This run uses the ASAP7 PDK with modified .lib files. The gates' delay, capacitance and power values were changed, so the results differ from those of the original ASAP7. The other PDK files (.lef, .gds, wire RC) are unchanged.

**src/rtl/pwm_ramp_ctrl_if.sv**
```systemverilog
// pwm_ramp_ctrl_if: Wishbone segment between the ramp master and the pwm slave.
// master drives ADR/DAT_O/WE/SEL/STB/CYC; slave returns DAT_I/ACK_I.
interface pwm_ramp_ctrl_if;
  logic [31:0] ADR_O;
  logic [31:0] DAT_O;
  logic [31:0] DAT_I;
  logic        WE_O;
  logic [3:0]  SEL_O;
  logic        STB_O;
  logic        CYC_O;
  logic        ACK_I;

  modport master (
    output ADR_O, DAT_O, WE_O, SEL_O, STB_O, CYC_O,
    input  DAT_I, ACK_I
  );

  modport slave (
    input  ADR_O, DAT_O, WE_O, SEL_O, STB_O, CYC_O,
    output DAT_I, ACK_I
  );
endinterface

```
**src/rtl/pwm_ramp_ctrl.sv**
```systemverilog
// pwm_ramp_ctrl: Wishbone master ramping the pwm duty register to a target.
// Ports: CLK_I/RST_I (sync, active-high), start/abort/target/step/interval
// control, wb (master modport), busy/done/err status, cur_duty mirror.
module pwm_ramp_ctrl #(
  parameter logic [31:0] PWM_ADDR = 32'h1000_0000,
  parameter int          TIMEOUT  = 16,
  parameter int          IV_W     = 16
) (
  input  logic             CLK_I,
  input  logic             RST_I,
  input  logic             start,
  input  logic             abort,
  input  logic [31:0]      target,
  input  logic [31:0]      step,
  input  logic [IV_W-1:0]  interval,
  pwm_ramp_ctrl_if.master  wb,
  output logic             busy,
  output logic             done,
  output logic             err,
  output logic [31:0]      cur_duty
);

  localparam logic [3:0] S_IDLE  = 4'd0;
  localparam logic [3:0] S_GAP_R = 4'd1;
  localparam logic [3:0] S_RD    = 4'd2;
  localparam logic [3:0] S_CALC  = 4'd3;
  localparam logic [3:0] S_GAP_W = 4'd4;
  localparam logic [3:0] S_WR    = 4'd5;
  localparam logic [3:0] S_WAIT  = 4'd6;
  localparam logic [3:0] S_DONE  = 4'd7;
  localparam logic [3:0] S_ERR   = 4'd8;

  localparam int TW = $clog2(TIMEOUT + 1);

  logic [3:0]      state;
  logic [31:0]     tgt_q;
  logic [31:0]     stp_q;
  logic [31:0]     nxt_q;
  logic [IV_W-1:0] iv_q;
  logic [IV_W-1:0] iv_cnt;
  logic [TW-1:0]   tmo;
  logic            cyc_q;
  logic            we_q;
  logic [31:0]     calc_nxt;
  logic            tmo_hit;

  // Clamp to target whenever the remaining distance fits in one step,
  // so the ramp never wraps or overshoots.
  always_comb begin
    calc_nxt = cur_duty;
    unique case (1'b1)
      (cur_duty < tgt_q):
        calc_nxt = (tgt_q - cur_duty <= stp_q) ?
                   tgt_q : cur_duty + stp_q;
      (cur_duty > tgt_q):
        calc_nxt = (cur_duty - tgt_q <= stp_q) ?
                   tgt_q : cur_duty - stp_q;
      default:
        calc_nxt = cur_duty;
    endcase
  end

  assign tmo_hit = (tmo == TW'(TIMEOUT - 1));

  // Address/select/data are gated so the bus reads as zero between cycles.
  assign wb.CYC_O = cyc_q;
  assign wb.STB_O = cyc_q;
  assign wb.ADR_O = cyc_q ? PWM_ADDR : 32'd0;
  assign wb.SEL_O = cyc_q ? 4'hF : 4'h0;
  assign wb.WE_O  = cyc_q & we_q;
  assign wb.DAT_O = (cyc_q & we_q) ? nxt_q : 32'd0;

  always_ff @(posedge CLK_I) begin
    if (RST_I) begin
      state    <= S_IDLE;
      tgt_q    <= '0;
      stp_q    <= '0;
      nxt_q    <= '0;
      iv_q     <= '0;
      iv_cnt   <= '0;
      tmo      <= '0;
      cyc_q    <= 1'b0;
      we_q     <= 1'b0;
      busy     <= 1'b0;
      done     <= 1'b0;
      err      <= 1'b0;
      cur_duty <= '0;
    end else begin
      done <= 1'b0;
      err  <= 1'b0;
      if (abort && state != S_IDLE) begin
        state <= S_IDLE;
        cyc_q <= 1'b0;
        we_q  <= 1'b0;
        busy  <= 1'b0;
      end else begin
        unique case (state)
          S_IDLE: begin
            if (start && !abort) begin
              tgt_q <= target;
              stp_q <= (step == 32'd0) ? 32'd1 : step;
              iv_q  <= interval;
              busy  <= 1'b1;
              state <= S_GAP_R;
            end
          end
          // The slave may hold ACK one cycle past STB; wait it out.
          S_GAP_R: begin
            if (!wb.ACK_I) begin
              cyc_q <= 1'b1;
              we_q  <= 1'b0;
              tmo   <= '0;
              state <= S_RD;
            end
          end
          S_RD: begin
            if (wb.ACK_I) begin
              cur_duty <= wb.DAT_I;
              cyc_q    <= 1'b0;
              state    <= S_CALC;
            end else if (tmo_hit) begin
              cyc_q <= 1'b0;
              err   <= 1'b1;
              busy  <= 1'b0;
              state <= S_ERR;
            end else begin
              tmo <= tmo + 1'b1;
            end
          end
          S_CALC: begin
            if (cur_duty == tgt_q) begin
              done  <= 1'b1;
              busy  <= 1'b0;
              state <= S_DONE;
            end else begin
              nxt_q <= calc_nxt;
              state <= S_GAP_W;
            end
          end
          S_GAP_W: begin
            if (!wb.ACK_I) begin
              cyc_q <= 1'b1;
              we_q  <= 1'b1;
              tmo   <= '0;
              state <= S_WR;
            end
          end
          S_WR: begin
            if (wb.ACK_I) begin
              cur_duty <= nxt_q;
              cyc_q    <= 1'b0;
              we_q     <= 1'b0;
              if (nxt_q == tgt_q) begin
                done  <= 1'b1;
                busy  <= 1'b0;
                state <= S_DONE;
              end else if (iv_q == '0) begin
                state <= S_CALC;
              end else begin
                iv_cnt <= iv_q;
                state  <= S_WAIT;
              end
            end else if (tmo_hit) begin
              cyc_q <= 1'b0;
              we_q  <= 1'b0;
              err   <= 1'b1;
              busy  <= 1'b0;
              state <= S_ERR;
            end else begin
              tmo <= tmo + 1'b1;
            end
          end
          S_WAIT: begin
            if (iv_cnt <= IV_W'(1)) begin
              state <= S_CALC;
            end else begin
              iv_cnt <= iv_cnt - 1'b1;
            end
          end
          S_DONE:  state <= S_IDLE;
          S_ERR:   state <= S_IDLE;
          default: state <= S_IDLE;
        endcase
      end
    end
  end

endmodule
```
**src/flat_wrapper.sv**
```systemverilog
// flat-port wrapper written by rule: the top's interface ports become plain ports
module pwm_ramp_ctrl_flat 
#(
  parameter logic [31:0] PWM_ADDR = 32'h1000_0000,
  parameter int          TIMEOUT  = 16,
  parameter int          IV_W     = 16
)
  (CLK_I, RST_I, start, abort, target, step, interval, busy, done, err, cur_duty, wb_ADR_O, wb_DAT_O, wb_WE_O, wb_SEL_O, wb_STB_O, wb_CYC_O, wb_DAT_I, wb_ACK_I);
  pwm_ramp_ctrl_if wb_i ();
  input  logic CLK_I;
  input  logic RST_I;
  input  logic start;
  input  logic abort;
  input  logic [31:0] target;
  input  logic [31:0] step;
  input  logic [IV_W-1:0] interval;
  output logic busy;
  output logic done;
  output logic err;
  output logic [31:0] cur_duty;
  output wire logic [$bits(wb_i.ADR_O)-1:0] wb_ADR_O;
  output wire logic [$bits(wb_i.DAT_O)-1:0] wb_DAT_O;
  output wire logic [$bits(wb_i.WE_O)-1:0] wb_WE_O;
  output wire logic [$bits(wb_i.SEL_O)-1:0] wb_SEL_O;
  output wire logic [$bits(wb_i.STB_O)-1:0] wb_STB_O;
  output wire logic [$bits(wb_i.CYC_O)-1:0] wb_CYC_O;
  input wire logic [$bits(wb_i.DAT_I)-1:0] wb_DAT_I;
  input wire logic [$bits(wb_i.ACK_I)-1:0] wb_ACK_I;
  assign wb_ADR_O = wb_i.ADR_O;
  assign wb_DAT_O = wb_i.DAT_O;
  assign wb_WE_O = wb_i.WE_O;
  assign wb_SEL_O = wb_i.SEL_O;
  assign wb_STB_O = wb_i.STB_O;
  assign wb_CYC_O = wb_i.CYC_O;
  assign wb_i.DAT_I = wb_DAT_I;
  assign wb_i.ACK_I = wb_ACK_I;
  pwm_ramp_ctrl #(.PWM_ADDR(PWM_ADDR), .TIMEOUT(TIMEOUT), .IV_W(IV_W)) u_core (.CLK_I(CLK_I), .RST_I(RST_I), .start(start), .abort(abort), .target(target), .step(step), .interval(interval), .wb(wb_i), .busy(busy), .done(done), .err(err), .cur_duty(cur_duty));
endmodule
```
**config.mk**
```make
export PLATFORM = asap7
export DESIGN_NAME = pwm_ramp_ctrl_flat
export DESIGN_NICKNAME = d
export VERILOG_FILES = /design/src/rtl/pwm_ramp_ctrl_if.sv /design/src/rtl/pwm_ramp_ctrl.sv /design/src/flat_wrapper.sv
export SDC_FILE = /design/constraint.sdc
export NUM_CORES = 1
export LEC_CHECK = 0
export BUFFER_PORTS_ARGS = -buffer_cell BUFx2_ASAP7_75t_R
export CAP_MARGIN = 10
export CELL_PAD_IN_SITES_DETAIL_PLACEMENT = 0
export CELL_PAD_IN_SITES_GLOBAL_PLACEMENT = 2
export CORE_MARGIN = 2.5
export CORE_UTILIZATION = 30
export CORNER = TC
export DETAILED_ROUTE_END_ITERATION = 10
export PLACE_DENSITY_LB_ADDON = 0.1
export SLEW_MARGIN = 5
export SYNTH_ARGS = -nofsm -noshare
export SYNTH_HDL_FRONTEND = slang
export SYNTH_SLANG_ARGS = --single-unit
export TC_NLDM_LIB_FILES = /design/modified/asap7sc7p5t_AO_RVT_TT_nldm_211120.lib /design/modified/asap7sc7p5t_INVBUF_RVT_TT_nldm_220122.lib /design/modified/asap7sc7p5t_OA_RVT_TT_nldm_211120.lib /design/modified/asap7sc7p5t_SIMPLE_RVT_TT_nldm_211120.lib /design/modified/asap7sc7p5t_SEQ_RVT_TT_nldm_220123.lib
export TNS_END_PERCENT = 50
```
**constraint.sdc**
```tcl
# times in ps, capacitances in fF
create_clock -name CLK_I -period 1960 [get_ports CLK_I]
set_clock_uncertainty 20 [all_clocks]
set_input_delay 98 -clock CLK_I [delete_from_list [all_inputs] [get_ports CLK_I]]
set_output_delay 98 -clock CLK_I [all_outputs]
set_load 2 [all_outputs]
```
**asap7_excerpts/config.mk**
```make
# Excerpt of asap7/config.mk
# A value set with ?= is a default, which the design's own settings replace.
export DONT_USE_CELLS          = *x1p*_ASAP7* *xp*_ASAP7*
export DONT_USE_CELLS          += SDF* ICG*
export PLACE_DENSITY ?= 0.60
export MIN_ROUTING_LAYER       ?= M2
export MIN_CLK_ROUTING_LAYER   ?= M4
export MAX_ROUTING_LAYER       ?= M7
```
**asap7_excerpts/tech.lef**
```lef
# Excerpt of asap7/lef/asap7_tech_1x_201209.lef
LAYER M1
  TYPE ROUTING ;
  DIRECTION VERTICAL ;
  PITCH 0.036 ;
  WIDTH 0.018 ;
END M1
LAYER M2
  TYPE ROUTING ;
  DIRECTION HORIZONTAL ;
  WIDTH 0.018 ;
  PITCH 0.045 0.036 ;
END M2
LAYER M3
  TYPE ROUTING ;
  DIRECTION VERTICAL ;
  PITCH 0.036 ;
  WIDTH 0.018 ;
END M3
LAYER M4
  TYPE ROUTING ;
  DIRECTION HORIZONTAL ;
  PITCH 0.048 ;
  WIDTH 0.024 ;
END M4
LAYER M5
  TYPE ROUTING ;
  DIRECTION VERTICAL ;
  PITCH 0.048 ;
  WIDTH 0.024 ;
END M5
LAYER M6
  TYPE ROUTING ;
  DIRECTION HORIZONTAL ;
  PITCH 0.064 ;
  WIDTH 0.032 ;
END M6
LAYER M7
  TYPE ROUTING ;
  DIRECTION VERTICAL ;
  PITCH 0.064 ;
  WIDTH 0.032 ;
  TYPE ROUTING ;
  DIRECTION VERTICAL ;
END M7
# Excerpt of asap7/lef/asap7sc7p5t_28_R_1x_220121a.lef
SITE asap7sc7p5t
  CLASS CORE ;
  SIZE 0.054 BY 0.270 ;
END asap7sc7p5t
```
**asap7_excerpts/setRC.tcl**
```tcl
# Excerpt of asap7/setRC.tcl
# kohm/um and fF/um, for estimates until the routed wires are extracted.
set_layer_rc -layer M2 -resistance 4.62311E-02 -capacitance 1.84542E-01
set_layer_rc -layer M3 -resistance 3.63251E-02 -capacitance 1.53955E-01
set_layer_rc -layer M4 -resistance 2.03083E-02 -capacitance 1.89434E-01
set_layer_rc -layer M5 -resistance 1.93005E-02 -capacitance 1.71593E-01
set_layer_rc -layer M6 -resistance 1.18619E-02 -capacitance 1.76146E-01
set_layer_rc -layer M7 -resistance 1.25311E-02 -capacitance 1.47030E-01
set_wire_rc -signal -resistance 3.23151E-02 -capacitance 1.73323E-01
set_wire_rc -clock -resistance 5.13971E-02 -capacitance 1.44549E-01
```
**asap7_excerpts/modified/cells.lib**
```liberty
/* Modified .lib (not the original ASAP7 values) */
/* Excerpt of the modified library that the flow read. Cells: for some kinds of gate, the type with
   the most total area after synthesis (run 1). Some cells of the worst setup path after layout (run
   1) are included. Some of that path's arcs have their delay table, with only the index points near
   the path's slews and loads. Where several tables fit an arc's edges, the slowest sets its delay;
   tables that set no delay on this path are left out. The other tables are samples, cut to their
   first index points. Units and nominal conditions, the same in each file, are given once.
   Everything else is left out. */
/* /design/modified/asap7sc7p5t_AO_RVT_TT_nldm_211120.lib (modified) */
library (asap7sc7p5t_AO_RVT_TT_nldm_211120) {
  delay_model : table_lookup;
  capacitive_load_unit (1,ff);
  leakage_power_unit : "1pW";
  time_unit : "1ps";
  voltage_unit : "1V";
  input_threshold_pct_fall : 50;
  input_threshold_pct_rise : 50;
  nom_voltage : 0.7;
  output_threshold_pct_fall : 50;
  output_threshold_pct_rise : 50;
  slew_lower_threshold_pct_fall : 10;
  slew_lower_threshold_pct_rise : 10;
  slew_upper_threshold_pct_fall : 90;
  slew_upper_threshold_pct_rise : 90;
  lu_table_template (delay_template_7x7_x1) {
    variable_1 : input_net_transition;
    variable_2 : total_output_net_capacitance;
  }
  cell (AO21x1_ASAP7_75t_R) {
    area : 0.08748;
    leakage_power () {
      value : 110.413;
    }
    pin (Y) {
      direction : output;
      function : "(A1 * A2) + (B)";
      max_capacitance : 46.08;
    }
    pin (A1) {
      direction : input;
      capacitance : 0.695031;
    }
    pin (A2) {
      direction : input;
      capacitance : 0.712525;
    }
    pin (B) {
      direction : input;
      capacitance : 0.713421;
    }
  }
  cell (AO221x1_ASAP7_75t_R) {
    area : 0.1458;
    pin (Y) {
      direction : output;
      function : "(A1 * A2) + (B1 * B2) + (C)";
      max_capacitance : 46.08;
      timing () {
        related_pin : "C";
        timing_sense : positive_unate;
        timing_type : combinational;
        when : "(A1 * !A2 * !B1 * !B2)";
        cell_rise (delay_template_7x7_x1) {
          index_1 ("40, 80");
          index_2 ("2.88, 5.76");
          values ( \
            "42.7329, 55.7627", \
            "51.6429, 64.723" \
          );
        }
      }
    }
    pin (A1) {
      direction : input;
      capacitance : 0.589888;
    }
    pin (A2) {
      direction : input;
      capacitance : 0.547007;
    }
    pin (B1) {
      direction : input;
      capacitance : 0.647295;
    }
    pin (B2) {
      direction : input;
      capacitance : 0.606193;
    }
    pin (C) {
      direction : input;
      capacitance : 0.602073;
    }
  }
}
/* /design/modified/asap7sc7p5t_INVBUF_RVT_TT_nldm_220122.lib (modified) */
library (asap7sc7p5t_INVBUF_RVT_TT_nldm_211120) {
  lu_table_template (delay_template_7x7_x1) {
    variable_1 : input_net_transition;
    variable_2 : total_output_net_capacitance;
  }
  cell (BUFx2_ASAP7_75t_R) {
    area : 0.0729;
    leakage_power () {
      value : 114.598;
    }
    pin (Y) {
      direction : output;
      function : "A";
      max_capacitance : 92.16;
    }
    pin (A) {
      direction : input;
      capacitance : 0.566336;
    }
  }
  cell (BUFx3_ASAP7_75t_R) {
    area : 0.08748;
    pin (Y) {
      direction : output;
      function : "A";
      max_capacitance : 92.16;
      timing () {
        related_pin : "A";
        timing_sense : positive_unate;
        timing_type : combinational;
        cell_fall (delay_template_7x7_x1) {
          index_1 ("40, 80, 160");
          index_2 ("23.04, 46.08, 92.16");
          values ( \
            "90.1848, 132.19, 216.11", \
            "105.855, 147.877, 231.806", \
            "127.48, 169.561, 253.589" \
          );
        }
      }
    }
    pin (A) {
      direction : input;
      capacitance : 0.667365;
    }
  }
  cell (INVx1_ASAP7_75t_R) {
    area : 0.04374;
    leakage_power () {
      value : 65.9949;
    }
    pin (Y) {
      direction : output;
      function : "!A";
      max_capacitance : 46.08;
      timing () {
        related_pin : "A";
        timing_sense : negative_unate;
        timing_type : combinational;
        cell_fall (delay_template_7x7_x1) {
          index_1 ("160, 320");
          index_2 ("5.76, 11.52, 23.04");
          values ( \
            "85.3959, 123.453, 180.218", \
            "114.34, 167.069, 244.454" \
          );
        }
      }
    }
    pin (A) {
      direction : input;
      capacitance : 0.768711;
    }
  }
}
/* /design/modified/asap7sc7p5t_OA_RVT_TT_nldm_211120.lib (modified) */
library (asap7sc7p5t_OA_RVT_TT_nldm_211120) {
  lu_table_template (delay_template_7x7_x1) {
    variable_1 : input_net_transition;
    variable_2 : total_output_net_capacitance;
  }
  power_lut_template (power_template_7x7_x1) {
    variable_1 : input_transition_time;
    variable_2 : total_output_net_capacitance;
  }
  cell (OA211x2_ASAP7_75t_R) {
    area : 0.11664;
    leakage_power () {
      value : 148.939;
    }
    pin (Y) {
      direction : output;
      function : "(A1 * B * C) + (A2 * B * C)";
      max_capacitance : 92.16;
      internal_power () {
        related_pin : "C";
        when : "(!A1 * A2 * B)";
        rise_power (power_template_7x7_x1) {
          index_1 ("5, 10");
          index_2 ("1.44, 2.88");
          values ( \
            "0.1861, 0.192213", \
            "0.184151, 0.190401" \
          );
        }
      }
    }
    pin (A1) {
      direction : input;
      capacitance : 0.702852;
    }
    pin (A2) {
      direction : input;
      capacitance : 0.744348;
    }
    pin (B) {
      direction : input;
      capacitance : 0.567089;
    }
    pin (C) {
      direction : input;
      capacitance : 0.582414;
    }
  }
  cell (OA31x2_ASAP7_75t_R) {
    area : 0.2187;
    pin (Y) {
      direction : output;
      function : "(A1 * B1) + (A2 * B1) + (A3 * B1)";
      max_capacitance : 92.16;
      timing () {
        related_pin : "A3";
        timing_sense : positive_unate;
        timing_type : combinational;
        cell_fall (delay_template_7x7_x1) {
          index_1 ("10, 20, 40");
          index_2 ("1.44, 2.88, 5.76");
          values ( \
            "36.8896, 42.1408, 50.7508", \
            "41.1006, 46.3273, 54.9426", \
            "48.7112, 54.0913, 62.7849" \
          );
        }
      }
    }
    pin (A1) {
      direction : input;
      capacitance : 1.26973;
    }
    pin (A2) {
      direction : input;
      capacitance : 1.2763;
    }
    pin (A3) {
      direction : input;
      capacitance : 1.53164;
    }
    pin (B1) {
      direction : input;
      capacitance : 0.722592;
    }
  }
}
/* /design/modified/asap7sc7p5t_SIMPLE_RVT_TT_nldm_211120.lib (modified) */
library (asap7sc7p5t_SIMPLE_RVT_TT_nldm_211120) {
  lu_table_template (delay_template_7x7_x1) {
    variable_1 : input_net_transition;
    variable_2 : total_output_net_capacitance;
  }
  power_lut_template (power_template_7x7_x1) {
    variable_1 : input_transition_time;
    variable_2 : total_output_net_capacitance;
  }
  cell (AND2x2_ASAP7_75t_R) {
    area : 0.08748;
    leakage_power () {
      value : 152.782;
    }
    pin (Y) {
      direction : output;
      function : "(A * B)";
      max_capacitance : 92.16;
    }
    pin (A) {
      direction : input;
      capacitance : 0.497826;
    }
    pin (B) {
      direction : input;
      capacitance : 0.542112;
    }
  }
  cell (AND5x1_ASAP7_75t_R) {
    area : 0.11664;
    pin (Y) {
      direction : output;
      function : "(A * B * C * D * E)";
      max_capacitance : 368.64;
      timing () {
        related_pin : "D";
        timing_sense : positive_unate;
        timing_type : combinational;
        cell_rise (delay_template_7x7_x1) {
          index_1 ("20, 40, 80, 160");
          index_2 ("5.76, 11.52, 23.04");
          values ( \
            "119.781, 164.509, 251.256", \
            "125.628, 170.351, 257.119", \
            "135.067, 180.062, 266.878", \
            "149.112, 194.351, 281.99" \
          );
        }
      }
    }
    pin (A) {
      direction : input;
      capacitance : 0.530918;
    }
    pin (B) {
      direction : input;
      capacitance : 0.481692;
    }
    pin (C) {
      direction : input;
      capacitance : 0.480736;
    }
    pin (D) {
      direction : input;
      capacitance : 0.482218;
    }
    pin (E) {
      direction : input;
      capacitance : 0.520175;
    }
  }
  cell (FAx1_ASAP7_75t_R) {
    area : 0.20412;
    pin (CON) {
      direction : output;
      function : "(!A * !B) + (!A * !CI) + (!B * !CI)";
      max_capacitance : 46.08;
      timing () {
        related_pin : "A";
        timing_sense : negative_unate;
        timing_type : combinational;
        when : "(B * !CI)";
        cell_rise (delay_template_7x7_x1) {
          index_1 ("40, 80, 160, 320");
          index_2 ("2.88, 5.76");
          values ( \
            "69.3144, 102.981", \
            "84.4523, 118.514", \
            "107.235, 147.542", \
            "139.696, 190.09" \
          );
        }
      }
    }
    pin (SN) {
      direction : output;
      function : "(A * B * !CI) + (A * !B * CI) + (!A * B * CI) + (!A * !B * !CI)";
      max_capacitance : 46.08;
    }
    pin (A) {
      direction : input;
      capacitance : 2.42986;
    }
    pin (B) {
      direction : input;
      capacitance : 2.65562;
    }
    pin (CI) {
      direction : input;
      capacitance : 1.98763;
    }
  }
  cell (MAJx2_ASAP7_75t_R) {
    area : 0.13122;
    leakage_power () {
      value : 190.742;
    }
    pin (Y) {
      direction : output;
      function : "(A * B) + (A * C) + (B * C)";
      max_capacitance : 92.16;
    }
    pin (A) {
      direction : input;
      capacitance : 0.794832;
    }
    pin (B) {
      direction : input;
      capacitance : 1.49985;
    }
    pin (C) {
      direction : input;
      capacitance : 1.27548;
    }
  }
  cell (NAND2x1_ASAP7_75t_R) {
    area : 0.08748;
    leakage_power () {
      value : 95.7973;
    }
    pin (Y) {
      direction : output;
      function : "(!A) + (!B)";
      max_capacitance : 46.08;
    }
    pin (A) {
      direction : input;
      capacitance : 0.960478;
    }
    pin (B) {
      direction : input;
      capacitance : 0.960621;
    }
  }
  cell (NAND3x1_ASAP7_75t_R) {
    area : 0.16038;
    pin (Y) {
      direction : output;
      function : "(!A) + (!B) + (!C)";
      max_capacitance : 46.08;
      timing () {
        related_pin : "C";
        timing_sense : negative_unate;
        timing_type : combinational;
        cell_fall (delay_template_7x7_x1) {
          index_1 ("20, 40, 80");
          index_2 ("5.76, 11.52, 23.04");
          values ( \
            "47.0584, 75.6824, 132.83", \
            "53.3131, 82.1358, 139.317", \
            "62.9785, 93.6214, 151.548" \
          );
        }
      }
    }
    pin (A) {
      direction : input;
      capacitance : 1.25477;
    }
    pin (B) {
      direction : input;
      capacitance : 1.22252;
    }
    pin (C) {
      direction : input;
      capacitance : 1.17176;
    }
  }
  cell (NOR2x1_ASAP7_75t_R) {
    area : 0.08748;
    leakage_power () {
      value : 105.861;
    }
    pin (Y) {
      direction : output;
      function : "(!A * !B)";
      max_capacitance : 46.08;
      timing () {
        related_pin : "A";
        timing_sense : negative_unate;
        timing_type : combinational;
        cell_fall (delay_template_7x7_x1) {
          index_1 ("40, 80");
          index_2 ("1.44, 2.88, 5.76");
          values ( \
            "25.5083, 32.5554, 43.8301", \
            "34.1139, 43.8461, 58.9663" \
          );
        }
      }
    }
    pin (A) {
      direction : input;
      capacitance : 1.07146;
    }
    pin (B) {
      direction : input;
      capacitance : 1.08838;
    }
  }
  cell (OR3x1_ASAP7_75t_R) {
    area : 0.08748;
    leakage_power () {
      value : 114.592;
    }
    pin (Y) {
      direction : output;
      function : "(A) + (B) + (C)";
      max_capacitance : 46.08;
    }
    pin (A) {
      direction : input;
      capacitance : 0.869518;
    }
    pin (B) {
      direction : input;
      capacitance : 0.813001;
    }
    pin (C) {
      direction : input;
      capacitance : 0.813422;
    }
  }
  cell (OR4x1_ASAP7_75t_R) {
    area : 0.10206;
    pin (Y) {
      direction : output;
      function : "(A) + (B) + (C) + (D)";
      max_capacitance : 46.08;
      timing () {
        related_pin : "B";
        timing_sense : positive_unate;
        timing_type : combinational;
        cell_fall (delay_template_7x7_x1) {
          index_1 ("10, 20, 40");
          index_2 ("0.72, 1.44, 2.88");
          values ( \
            "42.7798, 47.7151, 55.6952", \
            "45.4189, 50.3411, 58.3203", \
            "51.034, 55.9396, 63.9679" \
          );
        }
      }
    }
    pin (A) {
      direction : input;
      capacitance : 0.876377;
    }
    pin (B) {
      direction : input;
      capacitance : 0.811227;
    }
    pin (C) {
      direction : input;
      capacitance : 0.805232;
    }
    pin (D) {
      direction : input;
      capacitance : 0.833831;
    }
  }
  cell (TIELOx1_ASAP7_75t_R) {
    area : 0.04374;
    leakage_power () {
      value : 1.93704;
    }
    pin (L) {
      direction : output;
      function : "0";
    }
  }
  cell (XNOR2x2_ASAP7_75t_R) {
    area : 0.16038;
    leakage_power () {
      value : 248.364;
    }
    pin (Y) {
      direction : output;
      function : "(A * B) + (!A * !B)";
      max_capacitance : 92.16;
      internal_power () {
        related_pin : "B";
        when : "!A";
        rise_power (power_template_7x7_x1) {
          index_1 ("5, 10, 20");
          index_2 ("1.44, 2.88");
          values ( \
            "0.352578, 0.358221", \
            "0.349727, 0.355136", \
            "0.345529, 0.350939" \
          );
        }
      }
    }
    pin (A) {
      direction : input;
      capacitance : 1.27418;
    }
    pin (B) {
      direction : input;
      capacitance : 1.23186;
    }
  }
  cell (XOR2x2_ASAP7_75t_R) {
    area : 0.16038;
    pin (Y) {
      direction : output;
      function : "(A * !B) + (!A * B)";
      max_capacitance : 92.16;
      timing () {
        related_pin : "A";
        timing_sense : negative_unate;
        timing_type : combinational;
        when : "B";
        cell_rise (delay_template_7x7_x1) {
          index_1 ("40, 80, 160");
          index_2 ("1.44, 2.88");
          values ( \
            "59.9744, 65.3731", \
            "70.5979, 75.9683", \
            "85.8842, 91.2765" \
          );
        }
      }
    }
    pin (A) {
      direction : input;
      capacitance : 1.2063;
    }
    pin (B) {
      direction : input;
      capacitance : 1.27336;
    }
  }
}
/* /design/modified/asap7sc7p5t_SEQ_RVT_TT_nldm_220123.lib (modified) */
library (asap7sc7p5t_SEQ_RVT_TT_nldm_220123) {
  lu_table_template (delay_template_7x7) {
    variable_1 : input_net_transition;
    variable_2 : total_output_net_capacitance;
  }
  power_lut_template (passive_power_template_7x1) {
    variable_1 : input_transition_time;
  }
  cell (DFFHQNx1_ASAP7_75t_R) {
    area : 0.2916;
    leakage_power () {
      value : 356.092;
    }
    pin (QN) {
      direction : output;
      function : "IQN";
      max_capacitance : 46.08;
      timing () {
        related_pin : "CLK";
        timing_sense : non_unate;
        timing_type : rising_edge;
        cell_rise (delay_template_7x7) {
          index_1 ("20, 40");
          index_2 ("5.76, 11.52, 23.04");
          values ( \
            "116.99, 152.442, 220.92", \
            "125.097, 160.569, 229.023" \
          );
        }
      }
    }
    pin (CLK) {
      direction : input;
      capacitance : 0.659883;
      internal_power () {
        when : "(!D * !QN)";
        fall_power (passive_power_template_7x1) {
          index_1 ("5, 10, 20");
          values ( \
            "0.619744, 0.616037, 0.609666" \
          );
        }
      }
    }
    pin (D) {
      direction : input;
      capacitance : 0.776763;
    }
    ff (IQN,IQNN) {
      clocked_on : "CLK";
      next_state : "!D";
    }
  }
}
```
Results with the modified .lib:
# Cells and area after synthesis (run 1), for the excerpt's cell types
[synth_cells_by_type]
columns = ["lib_cell", "count", "area_um2"]
rows = [
  ["DFFHQNx1", 174, 50.738],
  ["XNOR2x2", 159, 25.500],
  ["OA211x2", 197, 22.978],
  ["NAND2x1", 250, 21.870],
  ["XOR2x2", 91, 14.595],
  ["BUFx2", 184, 13.414],
  ["AND2x2", 145, 12.685],
  ["AO21x1", 100, 8.748],
  ["MAJx2", 63, 8.267],
  ["OR3x1", 85, 7.436],
  ["NOR2x1", 83, 7.261],
  ["INVx1", 162, 7.086],
  ["OA31x2", 32, 6.998],
  ["OR4x1", 66, 6.736],
  ["AO221x1", 34, 4.957],
  ["BUFx3", 39, 3.412],
  ["AND5x1", 11, 1.283],
  ["NAND3x1", 7, 1.123],
  ["FAx1", 4, 0.816],
  ["TIELOx1", 1, 0.044],
  ["types not in the excerpt (32)", 748, 88.267],
  ["total", 2635, 314.214],
]

# Cell delays on the worst setup path of the routed design (run 1)
# Extracted parasitics: loads include the wires, and delays are computed at the effective capacitance, not at the whole load.
[layout_launch]
path_type = "register to register"
launch_clock_arrival_ps = 153.1
[layout_arcs]
columns = ["lib_cell", "arc", "edges", "input_wire_delay_ps", "in_slew_ps", "output_load_fF", "cell_delay_ps", "out_arrival_ps"]
rows = [
  ["DFFHQNx1", "CLK to QN", "rise to rise", 0.0, 29.6, 12.87, 163.8, 317.0],
  ["INVx1", "A to Y", "rise to fall", 0.9, 187.8, 6.58, 95.9, 413.8],
  ["FAx1", "A to CON", "fall to rise", 0.5, 116.2, 4.29, 112.6, 526.8],
  ["AND3x1", "A to Y", "rise to rise", 0.8, 167.8, 1.55, 98.6, 626.3],
  ["AO221x1", "C to Y", "rise to rise", 0.2, 42.9, 5.19, 53.1, 679.5],
  ["AND4x2", "B to Y", "rise to rise", 1.7, 61.8, 5.61, 110.5, 791.7],
  ["NOR2x1", "A to Y", "rise to fall", 1.1, 69.9, 2.48, 38.4, 831.2],
  ["XOR2x2", "A to Y", "fall to rise", 0.1, 40.6, 0.79, 57.7, 889.0],
  ["AND4x1", "B to Y", "rise to rise", 0.1, 14.4, 1.50, 65.4, 954.5],
  ["AND3x1", "A to Y", "rise to rise", 0.1, 40.5, 2.62, 76.2, 1030.8],
  ["AND5x1", "D to Y", "rise to rise", 0.6, 56.9, 2.62, 104.9, 1136.3],
  ["NAND3x1", "C to Y", "rise to fall", 0.8, 63.3, 9.97, 78.2, 1215.3],
  ["BUFx3", "A to Y", "fall to fall", 3.9, 142.2, 38.98, 135.6, 1354.9],
  ["AND4x1", "C to Y", "fall to fall", 30.9, 199.5, 1.05, 92.3, 1478.0],
  ["OR4x1", "B to Y", "fall to fall", 0.1, 28.0, 1.62, 53.5, 1531.6],
  ["OA31x2", "A3 to Y", "fall to fall", 0.1, 28.7, 0.82, 42.1, 1573.8],
]
[layout_path_end]
t_arrival_ps = 1573.9
t_required_ps = 2082.8
slack_ps = 508.9

Results with the modified .lib:
==> results of run 1 <==
[worst max-delay path, stage by stage, from the launching register on]
cell	delay, ps
DFFHQNx1	164
INVx1	96
FAx1	113
AND3x1	99
AO221x1	53
AND4x2	111
NOR2x1	38
XOR2x2	58
AND4x1	65
AND3x1	76
AND5x1	105
NAND3x1	78
BUFx3	136
AND4x1	92
OR4x1	54
OA31x2	42
[placed cells by master, fill, tap and decap left out, types with 85 or more instances in the layout]
cell type	instances
INVx1	161
OR3x1	85
NAND2x1	250
OA211x2	197
AND2x2	145
AND3x1	133
OA21x2	110
BUFx2	379
AO21x1	100
DFFHQNx1	174
XOR2x2	91
XNOR2x2	159
[registers in the layout (all words and copies together), names as in the netlist]
| register | cells |
|---|---|
| u_core.cur_duty | 32 |
| u_core.nxt_q | 32 |
| u_core.stp_q | 32 |
| u_core.tgt_q | 32 |
| u_core.iv_cnt | 16 |
| u_core.iv_q | 16 |
| u_core.tmo | 5 |
| u_core.state | 4 |
| u_core.busy | 1 |
| u_core.done | 1 |
| u_core.err | 1 |
| u_core.wb.CYC_O | 1 |
| u_core.we_q | 1 |
[repair_timing]
| action | CTS | global route |
|---|---|---|
| resized for setup | 0 | 0 |
| endpoints found under the hold margin | 111 | 6 |
| hold buffers | 183 | 6 |
[layer usage]
| layer | vias to the layer above | GRT usage (%) | routed length (um) |
|---|---|---|---|
| M1 | 9906 | - | - |
| M2 | 15900 | 24.3 | 5290 |
| M6 | 0 | 0 | 0 |
| M3 | 1591 | 19.5 | 5620 |
| M4 | 206 | 2.90 | 962 |
| M7 | - | 0 | 0 |
| M5 | 0 | 1.84 | 321 |
[cells by family after synthesis]
kind of cell / after synthesis / share of synthesized area [%]
AOI/OAI and AO/OA: 751 / 30.1
xor gates and xnor gates: 250 / 12.8
adders and majority gates: 67 / 2.89
buffers and inverters: 414 / 8.73
DFF: 174 / 16.1
other: 1 / 0.0139
and+or+nand+nor: 978 / 29.3
[power by group]
group	total (mW)	internal, mW	leakage (nW)	switching (mW)
Combinational	1.16	0.446	271	0.717
Clock	0.111	0.0454	10.1	0.0661
Sequential	0.184	0.144	59.7	0.0401
[layout make-up]
type                       instances  area (um2)
fill                            5090         692
multi-input combinational       2046         236
sequential                       174        50.7
timing repair buffer             437        32.9
tap                              298        8.69
inverter                         167        7.42
clock buffer                      20        5.92
clock inverter                    12        2.57
tie                               31        1.36
[how the worst max path moves through the flow]
stage                             startpoint               end  slack, ps
after floorplan           u_core.cur_duty[1]  u_core.nxt_q[30]        759
after global placement    u_core.cur_duty[1]   u_core.nxt_q[1]        578
after detailed placement  u_core.cur_duty[1]   u_core.nxt_q[1]        554
after CTS                 u_core.cur_duty[1]   u_core.nxt_q[7]        538
after global routing      u_core.cur_duty[1]   u_core.nxt_q[7]        477
final                     u_core.cur_duty[1]   u_core.nxt_q[7]        509
==> summary.txt, run 1 <==
final setup fails - 0
Worst Path Max Fanout - 40
Final Slew Violations - 0
syn_area_per_cell - 0.119 um2
CP Data Required Time - 2083 ps
Hold Crit Depth - 4
CP endpoint kind - register
CTS tree - done
Setup Total Neg Slack - 0 ps
worst reg2reg path depth - 15
Hold Crit Endpoint - u_core.cur_duty[1]
full die area - 1400 um2
worst rel slew slack - 15.9%
count leader, synth - NAND2x1
Place WS - 554 ps
fin crit share - 74.0%
worst-margin pin slew - 269 ps
share of post-route cells with drive strength above 1 - 48.8%
Max Clk Rate - 0.689 GHz
post-CTS setup buffer count - 0
total power - 1.46 mW
Critical Path AT - 1574 ps
worst setup margin - 509 ps
num rows - 119
DP Area - 323 um2
wire length per cell - 3.83 um
synth unique cells - 52
final hold violations - 0
DRT iter0 DRCs - 572
All-Layer GR Usage - 10.0%
Hold Crit Start - wb_DAT_I[1]
initial core utilization - 30.3%
status - finished clean
YS warnings - 1
via count - 27600
non-filler instance count after layout - 3185
CTS max path bufs - 2
R2R Setup Slk - 509 ps
ys flop type - DFFHQNx1
H-tree Lvls - 4
CTS Root Cell - BUFx8
Post-Syn Area - 314 um2
Final #Nets - 2995
Worst-path clk slew - 30 ps
Boundary Pins - 223
global route total overflow - 0
worst flop-to-flop path endpoint - u_core.nxt_q[7]
Tmin final - 1451 ps
Pleak - 340 nW
Buffers on Ports - 191
Area growth syn-to-layout - 9.99%
RSZ-0062 raised after global routing - no
Worst VDD drop - 1910 uV
HP Class - in2reg
worst skew pair latency - 161 ps
Initial DRT Pass Iterations - 4
flops & latches, synth - 174
Detail Placement HPWL - 9.87 mm
total wire length - 12.2 mm
Commonest cells post-synth - NAND2x1 (250), OA211x2 (197), BUFx2 (184), DFFHQNx1 (174), INVx1 (162)
vias in the first global route - 23700
die width - 37.4 um
total CTS buffers - 17
ANT cells - 0
Final Cell Area - 346 um2
final core utilization - 33.3%
Worst setup SP type - register
asr flop ratio synth - 0%
global-route wire length before repair - 16.7 mm
FF-to-FF Start - u_core.cur_duty[1]
Synth area leader - DFFHQNx1
WHS - 8.92 ps
drc violations - 0
Final GP Congestion - 0.615
sequential share of the synthesized area - 16.1%
core area - 1040 um2
DR vias/cell - 8.67
cell count after synthesis - 2635
PD cells - 4220 nW/um2
top cells by area, synth - DFFHQNx1 (16%), XNOR2x2 (8.1%), OA211x2 (7.3%)
largest net degree at the start of global routing - 59
clk sinks - 174
kind of critical path - reg2reg
top-area cell type share of the netlist area - 16.1%
Max-cap violations - 0
Post-Place Cells - 2964
Die Height - 37.4 um
Antenna Nets Post-Route - 0
No activity file was read; power rests on OpenSTA's default activity.
==> run 2, diff against run 1 <==
- clock period: 1960 -> 1270 ps (I/O delays scaled with it)
Results with the modified .lib:
==> run 2 against run 1 <==
  * Via count grew 3.6%
  * Cell area increased by 4.4%
  * Setup slack lost 480 ps
  * Hold slack got worse by 1.0 ps
  * Non-clock buffer count grew 174
  * Utilization up 1.5 points
  * Critical endpoint is now u_core.nxt_q[0]
  * Highest routed layer is now M6
==> summary.txt, run 2 (synthesis results as in run 1) <==
WL M4 - 1.05 mm (+8.8%)
Layout fillers - 5199 (+2.1%)
WP depth - 17 (+2)
share of post-route cells with drive strength above 1 - 51.8% (+2.9 points)
Critical Path, Cell by Cell - BUFx3 -> AND2x2 -> FAx1 -> AND3x1 -> AO221x1 -> AND4x2 -> AO32x1 -> OR3x1 -> AND5x1 -> AND3x4 -> AND5x2 -> OA211x2 -> NOR3x1 -> BUFx6f -> AND3x1 -> OR4x1 -> OA31x2
CTS tree - done
worst setup margin - 33.7 ps (-475 ps)
Pleak - 361 nW (+6.0%)
leading cell types in the layout, fill and taps excluded - BUFx2 (484), NAND2x1 (250), OA211x2 (197)
Final #Nets - 3170 (+5.8%)
DRT iter0 DRCs - 647 (+13%)
DR vias/cell - 8.51 (-1.8%)
via count - 28600 (+3.6%)
total wire length - 12.7 mm (+4.3%)
worst-margin pin slew - 273 ps (+4.09 ps)
Buffers on Ports - 191 (unchanged)
status - finished clean
Worst VDD drop - 3200 uV (+68%)
Initial DRT Pass Iterations - 4 (unchanged)
total CTS buffers - 17 (unchanged)
worst rel slew slack - 14.7% (-1.3 points)
DP Area - 330 um2 (+2.0%)
crit-path max cell delay - 105 ps (-59 ps)
wire length per cell - 3.78 um (-1.1%)
Max-cap violations - 0 (unchanged)
Area growth syn-to-layout - 14.8%
core area - 1040 um2 (unchanged)
Worst-path clk slew - 31 ps (about the same)
initial core utilization - 30.3% (unchanged)
CP endpoint kind - register
CTS Root Cell - BUFx8
Place WS - 24.1 ps (-529 ps)
WHS - 7.88 ps (-1.05 ps)
Detail Placement HPWL - 10.3 mm (+4.6%)
vias in the first global route - 24900 (+4.8%)
most common cell after layout, fill and taps aside - BUFx2
Setup Total Neg Slack - 0 ps (unchanged)
Max Clk Rate - 0.809 GHz (+17%)
final hold violations - 0 (unchanged)
Worst setup SP type - register
global route total overflow - 0 (unchanged)
die width - 37.4 um (unchanged)
PD cells - 6440 nW/um2 (+53%)
buffers and inverters on the worst path - 2 (unchanged)
M2 WL - 5.41 mm (+2.3%)
num rows - 119 (unchanged)
drc violations - 0 (unchanged)
ANT cells - 0 (unchanged)
Final Cell Area - 361 um2 (+4.4%)
most used cell, CP - AND3x1
HP Class - in2reg
Post-Place Cells - 3031 (+2.3%)
footprint of the multi-input gates - 236 um2 (about the same)
Tmin final - 1236 ps (-215 ps)
non-filler instance count after layout - 3360 (+5.5%)
Worst Path Max Fanout - 33 (-18%)
full die area - 1400 um2 (unchanged)
M3 wire len - 5.90 mm (+5.0%)
CTS max path bufs - 2 (unchanged)
Hold Crit Depth - 5 (+1)
largest net degree at the start of global routing - 65 (+10%)
family with the most delay on the worst path - simple AND/OR/NAND/NOR gates
Die Height - 37.4 um (unchanged)
Final GP Congestion - 0.617 (+0.29%)
fin crit share - 97.4% (+23 points)
global-route wire length before repair - 17.4 mm (+4.0%)
Final Slew Violations - 0 (unchanged)
CP Data Required Time - 1395 ps (-687 ps)
Critical Path AT - 1362 ps (-212 ps)
worst reg2reg path depth - 17 (+2)
final setup fails - 0 (unchanged)
RSZ-0062 raised after global routing - no
kind of critical path - reg2reg
Slowest-stage cell, CP - AND4x2
H-tree Lvls - 4 (unchanged)
Boundary Pins - 223 (unchanged)
Antenna Nets Post-Route - 0 (unchanged)
worst skew pair latency - 160 ps (-2 ps)
Reg area - 50.7 um2 (unchanged)
All-Layer GR Usage - 10.4% (+0.43 points)
clk sinks - 174 (unchanged)
==> run 2: cell types whose count changed in the layout (fill, tap and decap cells not counted) <==
cell          delta
AND2x4           -1
BUFx3           +56
BUFx2          +105
CKINVDCx10       +1
AND2x6           +2
INVx5            +2
INVx3            -3
CKINVDCx5p33     +3
BUFx6f          +12
CKINVDCx6p67     -3
CKINVDCx8        +1
==> run 2: path summary, 6_finish.rpt <==
check                             end            start  slack [ps]
setup / recovery      u_core.nxt_q[0]  u_core.tgt_q[0]          34
hold / removal    u_core.cur_duty[14]     wb_DAT_I[14]           8
setup reg to reg      u_core.nxt_q[0]  u_core.tgt_q[0]          34
hold reg to reg         u_core.tmo[4]    u_core.tmo[4]          72
==> run 2: worst reg2reg max path, stage by stage, from the launching register on <==
cell	delay (ps)
DFFHQNx1	103
BUFx3	54
AND2x2	57
FAx1	66
AND3x1	84
AO221x1	48
AND4x2	107
AO32x1	70
OR3x1	30
AND5x1	93
AND3x4	74
AND5x2	89
OA211x2	64
NOR3x1	21
BUFx6f	64
AND3x1	86
OR4x1	55
OA31x2	42
==> run 2: power by group <==
part / switching, mW / total [mW] / internal, mW
clock network: 0.106 / 0.176 / 0.0704
logic: 1.14 / 1.87 / 0.729
registers: 0.0525 / 0.275 / 0.222
total: 1.30 / 2.32 / 1.02
==> run 2: layer usage <==
layer | part of all wire (%) | vias to the layer above | global-route usage, %
M2 | 43 | 16500 | 25.2
M4 | 8.2 | 224 | 2.93
M7 | 0 | - | 0
M6 | 0.0079 | 0 | 0
M3 | 46 | 1610 | 20.5
M5 | 2.8 | 4 | 2.03
M1 | - | 10300 | -
==> run 2: area by class of cell <==
type,instances,share of cell area (%)
inverter,167,2.06
clock inverter,13,0.869
tap,298,2.41
sequential,174,14.1
multi-input combinational,2047,65.5
tie,31,0.376
clock buffer,19,1.62
timing repair buffer,611,13.1
==> run 2: stage by stage <==
| step | util (%) | total power [mW] |
|---|---|---|
| 2_1_floorplan | - | 1.79 |
| 3_3_place_gp | 31.8 | 2.11 |
| 3_5_place_dp | 31.8 | 2.11 |
| 4_1_cts | 34.7 | 2.30 |
| 5_1_grt | 34.8 | 2.39 |
| 6_report | 34.8 | 2.32 |
==> run 2: what timing repair did <==
action,CTS,global route
endpoints found under the hold margin,123,1
gates resized for setup,0,2
hold buffers,293,1
endpoints found under the setup margin,0,22
setup buffers,0,2
==> run 3, diff against run 2 <==
- CORE_UTILIZATION: 30 -> 25
Results with the modified .lib:
==> run 3 against run 2 <==
  * Register-to-register slack worse by 15 ps
  * Clock power increased by 2%
  * Cell area rose by 0.74%
  * Critical endpoint is now u_core.nxt_q[8]
==> summary.txt, run 3 (synthesis results as in run 1) <==
status - finished clean
H-tree Lvls - 4 (unchanged)
non-filler instance count after layout - 3410 (+1.5%)
CP Data Required Time - 1400 ps (+5 ps)
Critical Path, Cell by Cell - INVx1 -> AND2x2 -> FAx1 -> AND3x1 -> AO221x1 -> AND4x2 -> OA21x2 -> OA211x2 -> AO21x1 -> AND4x1 -> AND5x2 -> OA22x2 -> NOR3x1 -> BUFx6f -> AND3x1 -> OR4x1 -> OA31x2
die width - 40.5 um (+8.3%)
Tmin final - 1251 ps (+14.6 ps)
Final GP Congestion - 0.598 (-3.1%)
vias in the first global route - 25200 (+1.2%)
num rows - 130 (+9.2%)
sequential power share - 11.8% (about the same)
via count - 28600 (-0.080%)
P_sw - 1.31 mW (+0.85%)
most common cell after layout, fill and taps aside - BUFx2
RSZ-0062 raised after global routing - no
All-Layer GR Usage - 9.68% (-0.76 points)
Final Slew Violations - 0 (unchanged)
Max Clk Rate - 0.799 GHz (-1.2%)
Antenna Nets Post-Route - 0 (unchanged)
total CTS buffers - 17 (unchanged)
initial core utilization - 25.3% (-5.0 points)
final setup fails - 0 (unchanged)
worst skew pair latency - 166 ps (+6 ps)
CTS max path bufs - 2 (unchanged)
Initial DRT Pass Iterations - 4 (unchanged)
M3 wire len - 6.45 mm (+9.3%)
fin crit share - 98.5% (+1.1 points)
full die area - 1640 um2 (+17%)
worst-margin pin slew - 251 ps (-21.6 ps)
Comb power frac - 80.5% (about the same)
Setup Total Neg Slack - 0 ps (unchanged)
Clk network pwr share - 7.7% (about the same)
Final #Nets - 3192 (+0.69%)
kind of critical path - reg2reg
wire length per cell - 3.99 um (+5.5%)
Area growth syn-to-layout - 15.6%
Slowest-stage cell, CP - DFFHQNx1
crit-path max cell delay - 114 ps (+8 ps)
family with the most delay on the worst path - simple AND/OR/NAND/NOR gates
Boundary Pins - 223 (unchanged)
share of post-route cells with drive strength above 1 - 52.1% (+0.34 points)
most used cell, CP - AND3x1
Worst Path Max Fanout - 33 (unchanged)
sw frac - 56.3% (+0.33 points)
final hold violations - 0 (unchanged)
buffers and inverters on the worst path - 2 (unchanged)
CTS Root Cell - BUFx8
Pleak - 363 nW (+0.53%)
total wire length - 13.6 mm (+7.1%)
global route total overflow - 0 (unchanged)
leading cell types in the layout, fill and taps excluded - BUFx2 (505), NAND2x1 (250), OA211x2 (197)
Buffers on Ports - 191 (unchanged)
core area - 1240 um2 (+20%)
PD cells - 6410 nW/um2 (-0.48%)
CTS tree - done
DR vias/cell - 8.38 (-1.5%)
Max-cap violations - 0 (unchanged)
Worst-path clk slew - 32 ps (about the same)
clk sinks - 174 (unchanged)
Critical Path AT - 1381 ps (+19 ps)
drc violations - 0 (unchanged)
DRT iter0 DRCs - 553 (-15%)
Worst VDD drop - 2550 uV (-20%)
ANT cells - 0 (unchanged)
Die Height - 40.5 um (+8.3%)
global-route wire length before repair - 18.3 mm (+5.6%)
HP Class - in2reg
M2 WL - 5.86 mm (+8.5%)
internal power - 1.02 mW (-0.49%)
CP endpoint kind - register
Detail Placement HPWL - 11.1 mm (+7.4%)
largest net degree at the start of global routing - 56 (-14%)
worst rel slew slack - 21.4% (+6.8 points)
Worst setup SP type - register
Post-Place Cells - 3061 (+0.99%)
WL M4 - 942 um (-10%)
[run 3: cell types whose count changed in the layout (fill, tap and decap cells not counted)]
cell,delta
BUFx6f,-1
BUFx4f,+1
BUFx3,+1
AND2x6,-1
CKINVDCx11,+1
CKINVDCx6p67,+1
BUFx2,+21
CKINVDCx5p33,-2
CKINVDCx10,+1
[run 3: worst min-delay path: stages]
cell      delay (ps)
BUFx2             26
BUFx2             32
NAND2x1           31
OA211x2           48
AOI211x1          16
[run 3: stage by stage]
stage / instance area, um2 / util, % / power (mW) / setup WS [ps] / hold WS [ps]
4_1_cts: 363 / 29.2 / 2.32 / 11.9 / 0.00794
5_1_grt: 363 / 29.3 / 2.41 / 1.27 / 2.10
3_3_place_gp: 331 / 26.7 / 2.13 / 39.2 / 72.4
2_1_floorplan: 316 / - / 1.79 / 68.6 / 69.9
3_5_place_dp: 331 / 26.7 / 2.12 / 29.7 / 74.5
6_report: 363 / 29.3 / 2.33 / 19.1 / 12.8
[run 3: metal layers]
layer / global-route usage [%] / part of all wire (%) / vias to the layer above
M1: - / - / 10300
M2: 22.7 / 43 / 16700
M3: 19.4 / 47 / 1405
M4: 2.89 / 6.9 / 183
M5: 1.74 / 2.5 / 4
M6: 0.113 / 0.12 / 0
M7: 0 / 0 / -
[run 3: path summary, 6_finish.rpt]
| kind | cells after the start | to | startpoint | slack (ps) |
|---|---|---|---|---|
| hold reg to reg | 2 | u_core.tmo[4] | u_core.tmo[4] | 72 |
| setup / recovery | 17 | u_core.nxt_q[8] | u_core.cur_duty[0] | 19 |
| setup reg to reg | 17 | u_core.nxt_q[8] | u_core.cur_duty[0] | 19 |
| hold / removal | 5 | u_core.cur_duty[0] | wb_DAT_I[0] | 13 |
[run 3: layout make-up]
cell class | count | area (um2)
Clock buffer | 18 | 5.39
Clock inverter | 14 | 3.57
Fill cell | 6015 | 878
Inverter | 167 | 7.42
Multi-Input combinational cell | 2046 | 236
Sequential cell | 174 | 50.7
Tap cell | 326 | 9.51
Tie cell | 31 | 1.36
Timing Repair Buffer | 634 | 49.3
[run 3: power by group through the flow]
| stage | clock network [mW] | logic [mW] | registers (mW) |
|---|---|---|---|
| 6_report | 0.180 | 1.88 | 0.274 |
| 5_1_grt | 0.189 | 1.94 | 0.277 |
| 4_1_cts | 0.183 | 1.87 | 0.274 |
| 3_5_place_dp | 0 | 1.84 | 0.283 |
| 3_3_place_gp | 0 | 1.84 | 0.283 |
| 2_1_floorplan | 0 | 1.55 | 0.248 |
[run 3: timing repair]
| action | CTS | global route |
|---|---|---|
| endpoints found under the hold margin | 129 | 1 |
| endpoints found under the setup margin | 0 | 23 |
| gates resized for setup | 0 | 3 |
| hold buffers | 314 | 1 |
| setup buffers | 0 | 2 |
